===== src/rtl/tcp_tx_stream_gen.sv =====
// rtl/tcp_tx_stream_gen.sv - segmenting TCP TX traffic generator with status-driven retry
module tcp_tx_stream_gen #(
    parameter int  DATA_W    = 512,
    parameter int  MAX_RETRY = 4,
    parameter int  RETRY_GAP = 64,
    localparam int KEEP_W    = DATA_W / 8
) (
    input  logic              aclk,
    input  logic              areset,
    input  logic              start,
    input  logic [15:0]       cfg_session,
    input  logic [63:0]       cfg_total_bytes,
    input  logic [15:0]       cfg_pkt_len,
    output logic              m_tx_meta_valid,
    input  logic              m_tx_meta_ready,
    output logic [31:0]       m_tx_meta_data,
    output logic              m_tx_data_valid,
    input  logic              m_tx_data_ready,
    output logic [DATA_W-1:0] m_tx_data_data,
    output logic [KEEP_W-1:0] m_tx_data_keep,
    output logic              m_tx_data_last,
    input  logic              s_tx_status_valid,
    output logic              s_tx_status_ready,
    input  logic [63:0]       s_tx_status_data,
    output logic              busy,
    output logic              done,
    output logic              error,
    output logic [63:0]       bytes_sent,
    output logic [31:0]       pkts_sent,
    output logic [31:0]       retries,
    output logic [63:0]       tx_cycles
);

    localparam int KEEP_LOG = $clog2(KEEP_W);
    localparam int LANES    = DATA_W / 32;

    typedef enum logic [2:0] {
        S_IDLE,
        S_META,
        S_DATA,
        S_WAIT_STS,
        S_GAP,
        S_FINISH
    } state_t;

    state_t r_state;
    state_t w_next;

    logic [15:0] r_session;
    logic [63:0] r_total;
    logic [15:0] r_pkt_len;
    logic [15:0] r_cur_len;
    logic [15:0] r_beats;
    logic [15:0] r_beat_idx;
    logic [15:0] r_gap_cnt;
    logic [7:0]  r_retry_cnt;
    logic        r_error;
    logic [63:0] r_bytes_sent;
    logic [31:0] r_pkts_sent;
    logic [31:0] r_retries;
    logic [63:0] r_tx_cycles;

    logic [63:0]         w_remain;
    logic [63:0]         w_new_bytes;
    logic [15:0]         w_cur_len;
    logic [15:0]         w_beats;
    logic [KEEP_LOG-1:0] w_rem;
    logic [KEEP_W-1:0]   w_keep_last;
    logic                w_last_beat;
    logic                w_start_acc;
    logic                w_meta_hs;
    logic                w_data_hs;
    logic                w_sts_hs;
    logic                w_sts_match;
    logic                w_sts_ok;
    logic                w_busy;
    logic                w_unused_sts;

    // Packet sizing: the final packet shrinks to whatever is left of the total.
    assign w_remain    = r_total - r_bytes_sent;
    assign w_cur_len   = (w_remain < {48'd0, r_pkt_len}) ? w_remain[15:0] : r_pkt_len;
    assign w_beats     = (w_cur_len >> KEEP_LOG) + {15'd0, |w_cur_len[KEEP_LOG-1:0]};
    assign w_new_bytes = r_bytes_sent + {48'd0, r_cur_len};
    assign w_rem       = r_cur_len[KEEP_LOG-1:0];
    assign w_last_beat = (r_beat_idx == r_beats - 16'd1);

    assign w_start_acc = (r_state == S_IDLE) && start;
    assign w_meta_hs   = (r_state == S_META) && m_tx_meta_ready;
    assign w_data_hs   = (r_state == S_DATA) && m_tx_data_ready;
    assign w_sts_hs    = (r_state == S_WAIT_STS) && s_tx_status_valid;
    assign w_sts_match = (s_tx_status_data[15:0] == r_session);
    assign w_sts_ok    = (s_tx_status_data[63:61] == 3'd0);
    assign w_busy      = (r_state == S_META) || (r_state == S_DATA) ||
                         (r_state == S_WAIT_STS) || (r_state == S_GAP);

    // The echoed length and reserved status bits carry no information we act on.
    assign w_unused_sts = &{1'b0, s_tx_status_data[60:16]};

    assign busy       = w_busy;
    assign error      = r_error;
    assign bytes_sent = r_bytes_sent;
    assign pkts_sent  = r_pkts_sent;
    assign retries    = r_retries;
    assign tx_cycles  = r_tx_cycles;

    // Byte enables of a short final beat: the low (cur_len mod KEEP_W) bytes, or all when it divides evenly.
    always_comb begin
        w_keep_last = '1;
        if (w_rem != '0) begin
            for (int i = 0; i < KEEP_W; i++) begin
                w_keep_last[i] = (KEEP_LOG'(i) < w_rem);
            end
        end
    end

    // State register; reset drops every valid immediately since they decode from state.
    always_ff @(posedge aclk or posedge areset) begin
        if (areset) begin
            r_state <= S_IDLE;
        end else begin
            r_state <= w_next;
        end
    end

    // Next-state and handshake outputs; everything is decoded from registers, never from ready.
    always_comb begin
        w_next            = r_state;
        m_tx_meta_valid   = 1'b0;
        m_tx_meta_data    = 32'd0;
        m_tx_data_valid   = 1'b0;
        m_tx_data_data    = '0;
        m_tx_data_keep    = '0;
        m_tx_data_last    = 1'b0;
        s_tx_status_ready = 1'b0;
        done              = 1'b0;
        case (r_state)
            S_IDLE: begin
                if (start) begin
                    if (cfg_total_bytes == 64'd0) begin
                        w_next = S_FINISH;
                    end else if (cfg_pkt_len != 16'd0) begin
                        w_next = S_META;
                    end
                end
            end
            S_META: begin
                m_tx_meta_valid = 1'b1;
                m_tx_meta_data  = {w_cur_len, r_session};
                if (m_tx_meta_ready) begin
                    w_next = S_DATA;
                end
            end
            S_DATA: begin
                m_tx_data_valid = 1'b1;
                m_tx_data_data  = {LANES{r_pkts_sent[15:0], r_beat_idx}};
                m_tx_data_keep  = w_last_beat ? w_keep_last : '1;
                m_tx_data_last  = w_last_beat;
                if (m_tx_data_ready && w_last_beat) begin
                    w_next = S_WAIT_STS;
                end
            end
            S_WAIT_STS: begin
                s_tx_status_ready = 1'b1;
                if (s_tx_status_valid && w_sts_match) begin
                    if (w_sts_ok) begin
                        w_next = (w_new_bytes == r_total) ? S_FINISH : S_META;
                    end else if (r_retry_cnt == 8'(MAX_RETRY)) begin
                        w_next = S_IDLE;
                    end else begin
                        w_next = S_GAP;
                    end
                end
            end
            S_GAP: begin
                if (r_gap_cnt == 16'(RETRY_GAP - 1)) begin
                    w_next = S_META;
                end
            end
            S_FINISH: begin
                done   = 1'b1;
                w_next = S_IDLE;
            end
            default: begin
                w_next = S_IDLE;
            end
        endcase
    end

    // Job configuration, per-packet bookkeeping and the host-visible counters.
    always_ff @(posedge aclk or posedge areset) begin
        if (areset) begin
            r_session    <= 16'd0;
            r_total      <= 64'd0;
            r_pkt_len    <= 16'd0;
            r_cur_len    <= 16'd0;
            r_beats      <= 16'd0;
            r_beat_idx   <= 16'd0;
            r_gap_cnt    <= 16'd0;
            r_retry_cnt  <= 8'd0;
            r_error      <= 1'b0;
            r_bytes_sent <= 64'd0;
            r_pkts_sent  <= 32'd0;
            r_retries    <= 32'd0;
            r_tx_cycles  <= 64'd0;
        end else begin
            if (w_start_acc) begin
                r_session    <= cfg_session;
                r_total      <= cfg_total_bytes;
                r_pkt_len    <= cfg_pkt_len;
                r_bytes_sent <= 64'd0;
                r_pkts_sent  <= 32'd0;
                r_retries    <= 32'd0;
                r_tx_cycles  <= 64'd0;
                r_retry_cnt  <= 8'd0;
                r_error      <= (cfg_total_bytes != 64'd0) && (cfg_pkt_len == 16'd0);
            end
            if (w_busy) begin
                r_tx_cycles <= r_tx_cycles + 64'd1;
            end
            if (w_meta_hs) begin
                r_cur_len  <= w_cur_len;
                r_beats    <= w_beats;
                r_beat_idx <= 16'd0;
            end
            if (w_data_hs) begin
                r_beat_idx <= r_beat_idx + 16'd1;
            end
            if (w_sts_hs && w_sts_match) begin
                if (w_sts_ok) begin
                    r_bytes_sent <= w_new_bytes;
                    r_pkts_sent  <= r_pkts_sent + 32'd1;
                    r_retry_cnt  <= 8'd0;
                end else begin
                    r_retries <= r_retries + 32'd1;
                    if (r_retry_cnt == 8'(MAX_RETRY)) begin
                        r_error <= 1'b1;
                    end else begin
                        r_retry_cnt <= r_retry_cnt + 8'd1;
                    end
                end
            end
            r_gap_cnt <= (r_state == S_GAP) ? r_gap_cnt + 16'd1 : 16'd0;
        end
    end

endmodule


===== config.mk =====
export PLATFORM = asap7
export DESIGN_NAME = tcp_tx_stream_gen
export DESIGN_NICKNAME = d
export VERILOG_FILES = /design/src/rtl/tcp_tx_stream_gen.sv
export SDC_FILE = /design/constraint.sdc
export NUM_CORES = 1
export LEC_CHECK = 0
export BUFFER_PORTS_ARGS = -buffer_cell BUFx2_ASAP7_75t_R
export CORE_MARGIN = 2
export CORE_UTILIZATION = 35
export CORNER = BC
export CTS_CLUSTER_SIZE = 12
export DETAILED_ROUTE_END_ITERATION = 8
export GPL_ROUTABILITY_DRIVEN = 0
export SKIP_LAST_GASP = 1
export SLEW_MARGIN = 15
export SYNTH_ARGS = -nofsm -noshare
export SYNTH_HDL_FRONTEND = slang
export SYNTH_SLANG_ARGS = --single-unit

===== constraint.sdc =====
# times in ps, capacitances in fF
create_clock -name aclk -period 1720 [get_ports aclk]
set_clock_uncertainty 20 [all_clocks]
set_input_delay 172 -clock aclk [delete_from_list [all_inputs] [get_ports aclk]]
set_output_delay 172 -clock aclk [all_outputs]
set_load 1 [all_outputs]

* After elaboration in Yosys (flattened, before gate mapping)
Index checks and enable logic that the tools add are counted.
Word-level totals: register bits 364, bits in latches 0, RAM bits 0, ROM bits 0, bits of input ports 166, output and inout port bits 807, word-level logic and storage cells 170, memories 0
Cells by class: add/sub/neg operators 10, $mul 0, div/mod/pow operators 0, order comparisons 64, equal/unequal tests 16, shift-type cells 0, muxes and demuxes 44, bitwise logic cells 0, reductions and logical operators 22
Operators by type and width (number):
- $mux W512 | 1
- $mux W64 | 8
- $mux W32 | 7
- $lt A6 B6 Y1 const A | 31
- $lt A5 B6 Y1 const A | 16
- $add A32 B1 Y32 const B | 2
- $add A64 B1 Y64 const B | 1
- $add A64 B16 Y64 | 1
- $eq A64 B64 Y1 | 1
- $logic_not A64 Y1 | 1
- $lt A64 B16 Y1 | 1
- $mux W16 | 4
- $reduce_bool A64 Y1 | 1
- $sub A64 B64 Y64 | 1
- $lt A4 B6 Y1 const A | 8
- $add A16 B1 Y16 const B | 2
- $eq A16 B16 Y1 | 2
- $mux W8 | 4
- $mux W3 | 10
- $lt A3 B6 Y1 const A | 4
- $eq A16 B6 Y1 const B | 1
- $logic_not A16 Y1 | 1
- $reduce_bool A16 Y1 | 1
- $sub A16 B1 Y16 const B | 1
- 20 further kinds | 46

* Depth between registers and ports, before layout
Gate-level depths: netlist of run 1.
word-level depth 6, depth in mapped cells 21, mapped depth without buffers 20

* Least setup slack after synthesis of run 1
Ideal clock, no wire load.
path kind reg-to-output, from register r_bytes_sent[0], in the netlist bytes_sent[0], to output m_tx_meta_data[18], data arrival time 489.8 ps, required time 1528.0 ps, path slack 1038.2 ps, cell stages (with the launch flop) 20, buffers on the path 2, path through DFFASRHQNx1 -> INVx1 -> NAND2x1 -> FAx1 -> MAJx2 -> AOI211x1 -> AO32x1 -> AO221x1 -> AO221x1 -> AO21x1 -> XOR2x2 -> OR4x1 -> OR4x1 -> OR4x1 -> NOR2x1 -> BUFx2 -> BUFx2 -> AND2x2 -> AO21x1 -> AND2x2
On the way: cells in the longest elaborated chain, start to end 4
Ends and longest elaborated chain:
- start: declaration | RTL line 58 | logic [63:0] r_bytes_sent;
- start signal: assignment | RTL line 230 | r_bytes_sent <= w_new_bytes;
- $sub A64 B64 Y64 * | RTL line 80 | assign w_remain = r_total - r_bytes_sent;
- $lt A64 B16 Y1 | RTL line 81 | assign w_cur_len = (w_remain < {48'd0, r_pkt_len}) ? w_remain[15:0] : r_pkt_len;
- $mux W16 * | RTL line 81
- $mux W32 * | RTL line 136 | case (r_state)
- end: declaration | RTL line 16 | output logic [31:0] m_tx_meta_data,
Every way passes the cells marked *; elsewhere a longest branch is shown, timed or not.

* Worst setup path after layout of run 1
from register r_bytes_sent[9], in the netlist bytes_sent[9], to output m_tx_meta_data[31]
Same word-level chain as after synthesis.

==> results of run 1 <==
[registers in the layout (all words and copies together), names as in the netlist]
signal,flops
r_pkt_len,16
r_state,3
r_gap_cnt,16
r_retry_cnt,8
tx_cycles,64
retries,32
r_total,64
pkts_sent,32
r_beat_idx,16
bytes_sent,64
r_session,16
r_cur_len,16
error,1
r_beats,11
[critical path: cells and delay by family, from the launching register on]
kind | cells | cell delay [ps]
AOI/OAI and AO/OA | 2 | 58
xor gates and xnor gates | 3 | 105
buffers and inverters | 1 | 16
DFF | 1 | 81
and+or+nand+nor | 10 | 333
[metrics by stage]
step | cell area [um2] | setup WS (ps) | hold slack, ps | power (mW)
global placement | 502 | 923 | 23.6 | 1.60
finish | 514 | 839 | 23.5 | 1.91
floorplan | 471 | 840 | 21.0 | 1.39
detailed placement | 502 | 920 | 23.9 | 1.60
CTS | 514 | 836 | 24.1 | 1.91
global route | 514 | 816 | 24.5 | 1.98
[cell usage in the layout (no fill, tap or decap), drive strengths merged, types with 39 or more instances in the layout]
cell type	Yosys	final
BUF	650	977
INV	401	401
DFFASRHQN	359	359
TIEHI	1	359
AO21	324	324
AND2	233	233
OA21	210	210
AND3	189	189
XNOR2	184	184
OR2	172	172
OR3	168	168
NAND2	157	157
NOR2	148	148
OA211	105	105
OR4	98	98
OAI21	77	77
XOR2	61	61
AO22	39	39
[worst max-delay path by stage]
stage	slack [ps]	to	start	cells after the start
2_1_floorplan	840	bytes_sent[0]	areset	1
3_3_place_gp	923	m_tx_meta_data[31]	bytes_sent[2]	16
5_1_grt	816	m_tx_meta_data[31]	bytes_sent[2]	16
3_5_place_dp	920	m_tx_meta_data[31]	bytes_sent[2]	16
4_1_cts	836	m_tx_meta_data[31]	bytes_sent[9]	16
6_report	839	m_tx_meta_data[31]	bytes_sent[9]	16
[report_power, final]
group,internal [mW],switching (mW),total [mW]
clock network,0.175,0.131,0.307
logic,0.604,0.560,1.16
registers,0.335,0.106,0.442
[layer usage]
metal / track usage / wire length [um] / vias up
M7: 0 / 0 / -
M6: 0.00144 / 21 / 0
M5: 0.0329 / 760 / 6
M4: 0.0750 / 2770 / 605
M3: 0.204 / 6900 / 3124
M2: 0.260 / 5890 / 21200
M1: - / - / 13500
[logic make-up after synthesis]
| logic type | count (synthesis) | synth area share |
|---|---|---|
| AND/OR/NAND/NOR | 1257 | 0.250 |
| buffers and inverters | 1051 | 0.143 |
| AO/OA/AOI/OAI | 887 | 0.210 |
| flip-flops | 359 | 0.299 |
| XOR/XNOR | 245 | 0.0863 |
| adder cells (fa/ha/maj) | 38 | 0.0114 |
| other | 1 | 0.0000961 |
[final cells by class]
type / instances / area [um2]
Inverter: 401 / 17.6
Clock inverter: 2 / 0.758
Sequential cell: 359 / 136
Multi-Input combinational cell: 2427 / 254
Tap cell: 331 / 9.65
Tie cell: 359 / 15.7
Timing Repair Buffer: 941 / 69.6
Fill cell: 6817 / 768
Clock buffer: 36 / 10.6
==> results.md, run 1 <==
- Status: complete, no violations
- Hold depth: 1
- Clk pin slew, worst setup/hold paths: 9 ps
- Max cap viols: 0
- CP endpoint kind: output port
- Core Area: 1280 um2
- Detailed-route via count: 38500
- Synth Register Bits: 359
- DR WL/cell: 3.36 um
- Drt total wl: 16300 um
- Cell Pwr Density: 3720 nW/um2
- Measured slew at the worst slew-check pin: 222 ps
- H-tree depth: 2
- Clk buf depth: 3
- IO Port Bufs: 927
- Fin. Hold Viols: 0
- Final net count: ~4700
- First-pass GRT wire length: 22600 um
- Die H: 40.1 um
- Post-synthesis cell type with the largest combined area: DFFASRHQNx1
- Vias in the first global route: 32900
- Initial Utilization: 0.355
- CTS tree: built
- Share of cells above drive strength 1: 0.443
- R2r endpoint: tx_cycles[56]
- CP Max Fanout: 27
- Setup bufs post-CTS: 0
- GRT Util Overall: 0.116
- Die outline width: 40.1 um
- Synthesized instance count: 3838
- Number of remaining DRC errors: 0
- Hold Path End: r_beats[2]
- Mapped Area: ~460 um2
- Ports: about 970
- Ys Warns: 1
- Area contributors post-synth: DFFASRHQNx1, BUFx2, XNOR2x2
- Post-CTS Resized: 0
- Std cell rows: 132
- Post-CTS Hold Buffers: 0
- Die footprint: 1610 um2
- Reg-to-Reg Start: r_state[1]
- Pre-antenna DRT Iters: 4
- Most common flop cell mapped by yosys: DFFASRHQNx1
- Crit path DAT: 689 ps
- Clock Sinks: 359
- Maximum VDD drop: 0.00143 V
- Fin util: 0.401
- N_diodes: 0
- Slowest-stage cell, CP: NOR2x1
- Final setup vio count: 0
- Crit path cell chain: XNOR2x2 > AND2x2 > AND2x2 > AND2x2 > AO221x1 > XOR2x2 > XOR2x2 > AND4x1 > AND5x1 > OR5x1 > OR5x1 > NOR2x1 > NAND2x1 > OAI21x1 > AND2x2 > BUFx2
- Placed Instances: 4817
- Most instantiated library cell after synthesis: BUFx2
- Critical path type: reg -> out
- RSZ-0062 raised after global routing: no
- DRT iter0 DRCs: slightly below 900
- Clock latency on the worst-skew pair: 77 ps
- Max Fclk: 1130 MHz
- Cell Count, Final, Fillers Out: between 4000 and 5000
- P_leak: 312 nW
- Crit-path most repeated cell: AND2x2
- R2r worst-path depth: 16
- Fin crit share: 0.512
- Top cell type's share of synthesized area: 0.299
- Relative slew slack: 0.307
- CP startpoint kind: flop
- Async S/R FF share, synth: 1.00
- Routed Antenna Nets: 0
- Largest net degree at the start of global routing: 135
- Most instantiated cells after synthesis: BUFx2, INVx1, DFFASRHQNx1
- Final slew viol count: 0
- Fin crit period: 881 ps
- Slowest stage delay, CP: 90 ps
- Hold WC Path Type: reg -> reg
- Hpwl dp: 13600 um
- TNS Setup: 0 ps
- Num CTS Buffers: 35
- DR vias/cell: approximately 7.9
- Root buf cell: BUFx8
- Syn-to-layout area delta: 12.9%
- Critical Path RT: 1528 ps
- Post-synthesis sequential area ratio: 0.299
- R2r setup slk: 994 ps
- Syn Area/Cell: 0.119 um2
- Hold Crit Start: r_beats[2]
- Netlist cell types: 45
- GR Overflow Total: 0
No activity file was read; power rests on OpenSTA's default activity.
==> run 2, diff against run 1 <==
==> constraint.sdc (replaced) <==
# times in ps, capacitances in fF
create_clock -name aclk -period 855 [get_ports aclk]
set_clock_uncertainty 20 [all_clocks]
set_input_delay 85.5 -clock aclk [delete_from_list [all_inputs] [get_ports aclk]]
set_output_delay 85.5 -clock aclk [all_outputs]
set_load 1 [all_outputs]
==> results.md, run 2 (same netlist as run 1, synthesis figures left out) <==
- Maximum VDD drop: 0.00211 V
- Drt total wl: 16400 um
- Crit path DAT: 675 ps
- Num CTS Buffers: 35
- Slowest-stage cell, CP: NOR2x1
- Die outline width: 40.1 um
- Hpwl dp: between 10000 and 15000 um
- Final setup vio count: 0
- IO Port Bufs: 927
- Largest net degree at the start of global routing: 132
- Ports: 973
- Crit-path most repeated cell: NOR2x1
- N_diodes: 0
- Max cap viols: 0
- Reg-to-Reg Start: r_state[1]
- Max Fclk: 1280 MHz
- H-tree depth: 2
- R2r worst-path depth: 16
- Vias in the first global route: 32800
- Clk buf depth: 3
- Setup bufs post-CTS: 0
- TNS Setup: 0 ps
- Relative slew slack: 0.115
- Share of cells above drive strength 1: 0.444
- Hold_ws: around 7.0 ps
- Hold WC Path Type: in -> async
- Slowest stage delay, CP: 61 ps
- Commonest non-fill, non-tap cell in the layout: BUFx2
- Uppermost routed layer: M6
- Crit path cell chain: INVx1 > NAND2x1 > FAx1 > MAJx2 > AOI211x1 > AO32x1 > AO221x1 > AO221x1 > AO21x1 > XOR2x2 > OR4x1 > OR4x1 > OR4x1 > NOR2x1 > BUFx3 > NOR2x1 > NOR2x1 > NOR2x1 > BUFx2
- Critical path type: reg -> out
- Cell Pwr Density: 7500 nW/um2
- Status: complete, no violations
- RSZ-0062 raised after global routing: no
- Pre-antenna DRT Iters: 4
- Critical Path RT: between 700 and 800 ps
- Fin crit period: around 780 ps
- CP Max Fanout: 16
- Final slew viol count: 0
- Commonest cells after routing, fill and taps aside: BUFx2, INVx1, DFFASRHQNx1, TIEHIx1, AO21x1
- P_leak: 313 nW
- Routed Antenna Nets: 0
- GRT Util Overall: 0.116
- CP startpoint kind: flop
- Clock latency on the worst-skew pair: 76 ps
- M3 wire len: between 7000 and 8000 um
- Syn-to-layout area delta: 13.1%
- Die H: 40.1 um
- WL M2: 5930 um
- Final net count: 4705
- Std cell rows: about 130
- DR WL/cell: ~3.4 um
- Fill cells: 6741
- Detailed-route via count: 38700
- Clock Sinks: 359
- Core Area: 1280 um2
- Routed M4 length: 2760 um
- CTS tree: built
- Root buf cell: BUFx8
- CP endpoint kind: output port
- Die footprint: between 1500 and 2000 um2
- GR Overflow Total: 0
- Initial Utilization: 0.355
- DR vias/cell: between 7 and 8
- Fin crit share: 0.913
- DRT iter0 DRCs: 1026
- R2r setup slk: approximately 130 ps
- R2r endpoint: tx_cycles[56]
- PnR Total Power: between 3 and 4 mW
- Clk pin slew, worst setup/hold paths: 10 ps
- Number of remaining DRC errors: 0
- Fin. Hold Viols: 0
- Post-CTS Resized: 0
- First-pass GRT wire length: 22600 um
- Measured slew at the worst slew-check pin: approximately 280 ps
## run 2: cell types whose count changed in the layout (fill, tap and decap cells not counted)
cell        delta
BUFx16f        -2
BUFx2         +12
BUFx3          -1
BUFx6f         +3
CKINVDCx12     -1
CKINVDCx20     +1
INVx8          +1
## run 2: per-layer routing
layer / up-vias / global-route usage
M1: 13500 / -
M2: 21400 / 0.261
M3: 3125 / 0.210
M4: 563 / 0.0732
M5: 10 / 0.0282
M6: 0 / 0
M7: - / 0
## run 2: power breakdown
group / switching, mW / internal (mW)
registers: 0.214 / 0.675
logic: 1.13 / 1.22
clock network: 0.271 / 0.356
## run 2: worst max-delay path by stage
stage	from	to	slack [ps]
after detailed placement	r_state[1]	tx_cycles[56]	146
after global routing	bytes_sent[0]	m_tx_meta_data[25]	51
final	bytes_sent[0]	m_tx_meta_data[25]	74
after floorplan	areset	bytes_sent[0]	62
after global placement	r_state[1]	tx_cycles[56]	151
after CTS	bytes_sent[0]	m_tx_meta_data[25]	75
## run 2: critical path, delay by kind of cell (launching register included)
family,cells,cell delay (ps)
DFF,1,58
xor gates and xnor gates,1,19
AOI/OAI and AO/OA,5,142
buffers and inverters,3,81
and+or+nand+nor,8,230
adders and majority gates,2,51
## run 2: layout make-up
type / instances / area (um2) / share of cell area
multi-input cells: 2427 / 254 / 0.493
inverters: 401 / 17.6 / 0.0341
clock buffers: 36 / 10.6 / 0.0205
tie cells: 359 / 15.7 / 0.0305
well taps: 331 / 9.65 / 0.0187
flip-flops and latches: 359 / 136 / 0.264
repair buffers: 953 / 70.1 / 0.136
clock inverters: 3 / 1.08 / 0.00210
## run 2: metrics by stage
| step | cells | area [um2] | util | worst slack, ps |
|---|---|---|---|---|
| 3_5_place_dp | 4817 | 502 | 0.392 | 146 |
| 6_report | 4869 | 515 | 0.402 | 74.0 |
| 3_3_place_gp | 4817 | 502 | 0.392 | 151 |
| 4_1_cts | 4868 | 515 | 0.401 | 74.9 |
| 2_1_floorplan | 4196 | 471 | - | 61.7 |
| 5_1_grt | 4869 | 515 | 0.402 | 51.1 |
## run 2: repair_timing
| action | in CTS | in global routing |
|---|---|---|
| endpoints found under the setup margin | 0 | 0 |
| hold buffers | 12 | 0 |
| endpoints found under the hold margin | 12 | 0 |
==> run 3, diff against run 2 <==
--- a/config.mk
+++ b/config.mk
@@ -5,6 +5,7 @@
 export SDC_FILE = /design/constraint.sdc
 export NUM_CORES = 1
 export LEC_CHECK = 0
+export ABC_AREA = 1
 export BUFFER_PORTS_ARGS = -buffer_cell BUFx2_ASAP7_75t_R
 export CORE_MARGIN = 2
 export CORE_UTILIZATION = 35
==> results.md, run 3 <==
- Std cell rows: 144
- Vias in the first global route: ~38000
- Drt total wl: 19200 um
- Number of remaining DRC errors: 0
- Die outline width: 43.1 um
- Final setup vio count: 0
- CP endpoint kind: output port
- R2r worst-path depth: 23
- Ports: 973
- RSZ-0062 raised after global routing: no
- Slowest stage delay, CP: 54 ps
- Ys Warns: 1
- Hold WC Path Type: in -> async
- First-pass GRT wire length: 26300 um
- Measured slew at the worst slew-check pin: 236 ps
- Final net count: 5584
- Detailed-route via count: about 44000
- Syn Area/Cell: 0.114 um2
- Fin util: 0.393
- Setup bufs post-CTS: 0
- Syn-to-layout area delta: 11.6%
- Commonest cells after routing, fill and taps aside: BUFx2, INVx1, NOR2x1
- Routed Antenna Nets: 0
- Maximum VDD drop: around 0.0015 V
- Share of cells above drive strength 1: 0.323
- Die H: 43.1 um
- Largest family of logic cells by synthesized area: simple AND/OR/NAND/NOR gates
- Root buf cell: BUFx8
- Max cap viols: 0
- GRT Util Overall: 0.118
- Area contributors post-synth: DFFASRHQNx1, NOR2x1, BUFx2
- CTS tree: built
- Final slew viol count: 0
- Post-synthesis sequential area ratio: 0.255
- Synth Register Bits: 359
- Critical path type: reg -> out
- GR Overflow Total: 0
- Commonest non-fill, non-tap cell in the layout: BUFx2
- CP startpoint kind: flop
- Async S/R FF share, synth: 1.00
- R2r setup slk: 261 ps
- Initial Utilization: 0.352
- IO Port Bufs: 927
- Core Area: 1520 um2
- Clk buf depth: 3
- N_diodes: 0
- Clk pin slew, worst setup/hold paths: between 10 and 15 ps
- Crit path DAT: about 570 ps
- Synthesized instance count: around 4700
- Most instantiated cells after synthesis: BUFx2, INVx1, NOR2x1
- Xor/xnor share of the synthesized area: 0.0941
- Fin crit share: 0.792
- Complex-gate fraction of the synthesized area: 0.206
- Die footprint: 1850 um2
- WL M2: 6760 um
- DRT iter0 DRCs: 904
- CP Max Fanout: 17
- H-tree depth: 2
- Max Fclk: 1480 MHz
- Pre-antenna DRT Iters: 6
- DR vias/cell: 7.67
- Status: complete, no violations
- DR WL/cell: 3.32 um
- Cell Pwr Density: 1840 nW/um2
- Crit-path most repeated cell: NAND2x1
- M3 wire len: 8760 um
- Fin crit period: 677 ps
- Post-synthesis adder-cell area fraction: 0.00213
- Clock Sinks: 359
- Largest net degree at the start of global routing: a little under 100
- Mapped Area: around 530 um2
- Hpwl dp: approximately 16000 um
- Routed M4 length: between 2000 and 3000 um
- Post-synthesis cell type with the largest combined area: DFFASRHQNx1
- Slowest-stage cell, CP: DFFASRHQNx1
- Crit path cell chain: INVx1 > NAND2x1 > FAx1 > NOR2x1 > NAND3x1 > AOI21x1 > OAI21x1 > NAND2x1 > XOR2x2 > NOR2x1 > NAND2x1 > INVx1 > NAND2x1 > NOR2x1 > NAND2x2 > NOR2x2 > NAND2x1 > OAI21x1 > AND2x2 > BUFx2
- P_leak: 396 nW
- Num CTS Buffers: 35
- Fin. Hold Viols: 0
- Clock latency on the worst-skew pair: 80 ps
- Most instantiated library cell after synthesis: BUFx2
- TNS Setup: 0 ps
- Simple-gate portion of the synthesized area: 0.297
- Netlist cell types: between 40 and 50
- Relative slew slack: 0.262
- Critical Path RT: 750 ps
- Top cell type's share of synthesized area: 0.255
- Most common flop cell mapped by yosys: DFFASRHQNx1
-- run 3: power by group --
part           total [mW]  switching (mW)  leakage (nW)  internal [mW]
combinational      0.0582          0.0419           347         0.0160
clock               0.649           0.286          11.5          0.362
sequential          0.391     0.000000462          38.4          0.391
-- run 3: layer usage --
layer	global-route usage	part of all wire
M7	0	0.00068
M6	0	0.00010
M5	0.0386	0.060
M4	0.0527	0.13
M3	0.231	0.46
M2	0.255	0.35
-- run 3: metrics by stage --
| stage | power, mW | instance area [um2] | hold WS [ps] | worst slack (ps) | cells |
|---|---|---|---|---|---|
| 2_1_floorplan | 0.439 | 550 | 23.3 | 61.7 | 5049 |
| 3_3_place_gp | 0.453 | 581 | 25.1 | 271 | 5710 |
| 3_5_place_dp | 0.454 | 581 | 25.7 | 269 | 5710 |
| 4_1_cts | 1.11 | 595 | 0.216 | 179 | 5776 |
| 5_1_grt | 1.13 | 596 | 0.142 | 159 | 5778 |
| 6_report | 1.10 | 596 | 4.52 | 178 | 5778 |
-- run 3: cell type report --
type	count	area, um2
clock buffers	36	10.6
clock inverters	3	1.55
fillers	7958	920
inverters	641	29.0
multi-input cells	3045	321
flip-flops and latches	359	136
well taps	361	10.5
tie cells	359	15.7
repair buffers	974	72.1
-- run 3: repair_timing --
item	CTS	global route
hold buffers	27	0
endpoints found under the hold margin	27	0
gates resized for setup	0	0
-- run 3: worst max-delay path: cells and delay by family, from the launching register on --
family	cells	cell delay, ps
AOI/OAI and AO/OA	3	69
xor gates and xnor gates	1	25
adders and majority gates	1	50
buffers and inverters	3	43
DFF	1	54
and+or+nand+nor	12	235
-- run 3: worst paths after layout --
| kind | startpoint | end |
|---|---|---|
| worst max-delay path | bytes_sent[0] | m_tx_meta_data[27] |
| worst min-delay path | areset | r_session[3] |
| worst max register to register | bytes_sent[0] | r_beats[4] |
| worst min register to register | pkts_sent[3] | pkts_sent[3] |
| max in group asynchronous | areset | r_session[2] |
| min in group aclk | cfg_session[8] | r_session[8] |
-- run 3: kinds of logic (layout without fill, tap and decap cells) --
group / after synthesis / in the layout
AND/OR/NAND/NOR: 1700 / 1700
other: 1 / 359
AO/OA/AOI/OAI: 1025 / 1025
XOR/XNOR: 313 / 313
buffers and inverters: 1286 / 1654
adder cells (fa/ha/maj): 7 / 7
flip-flops: 359 / 359
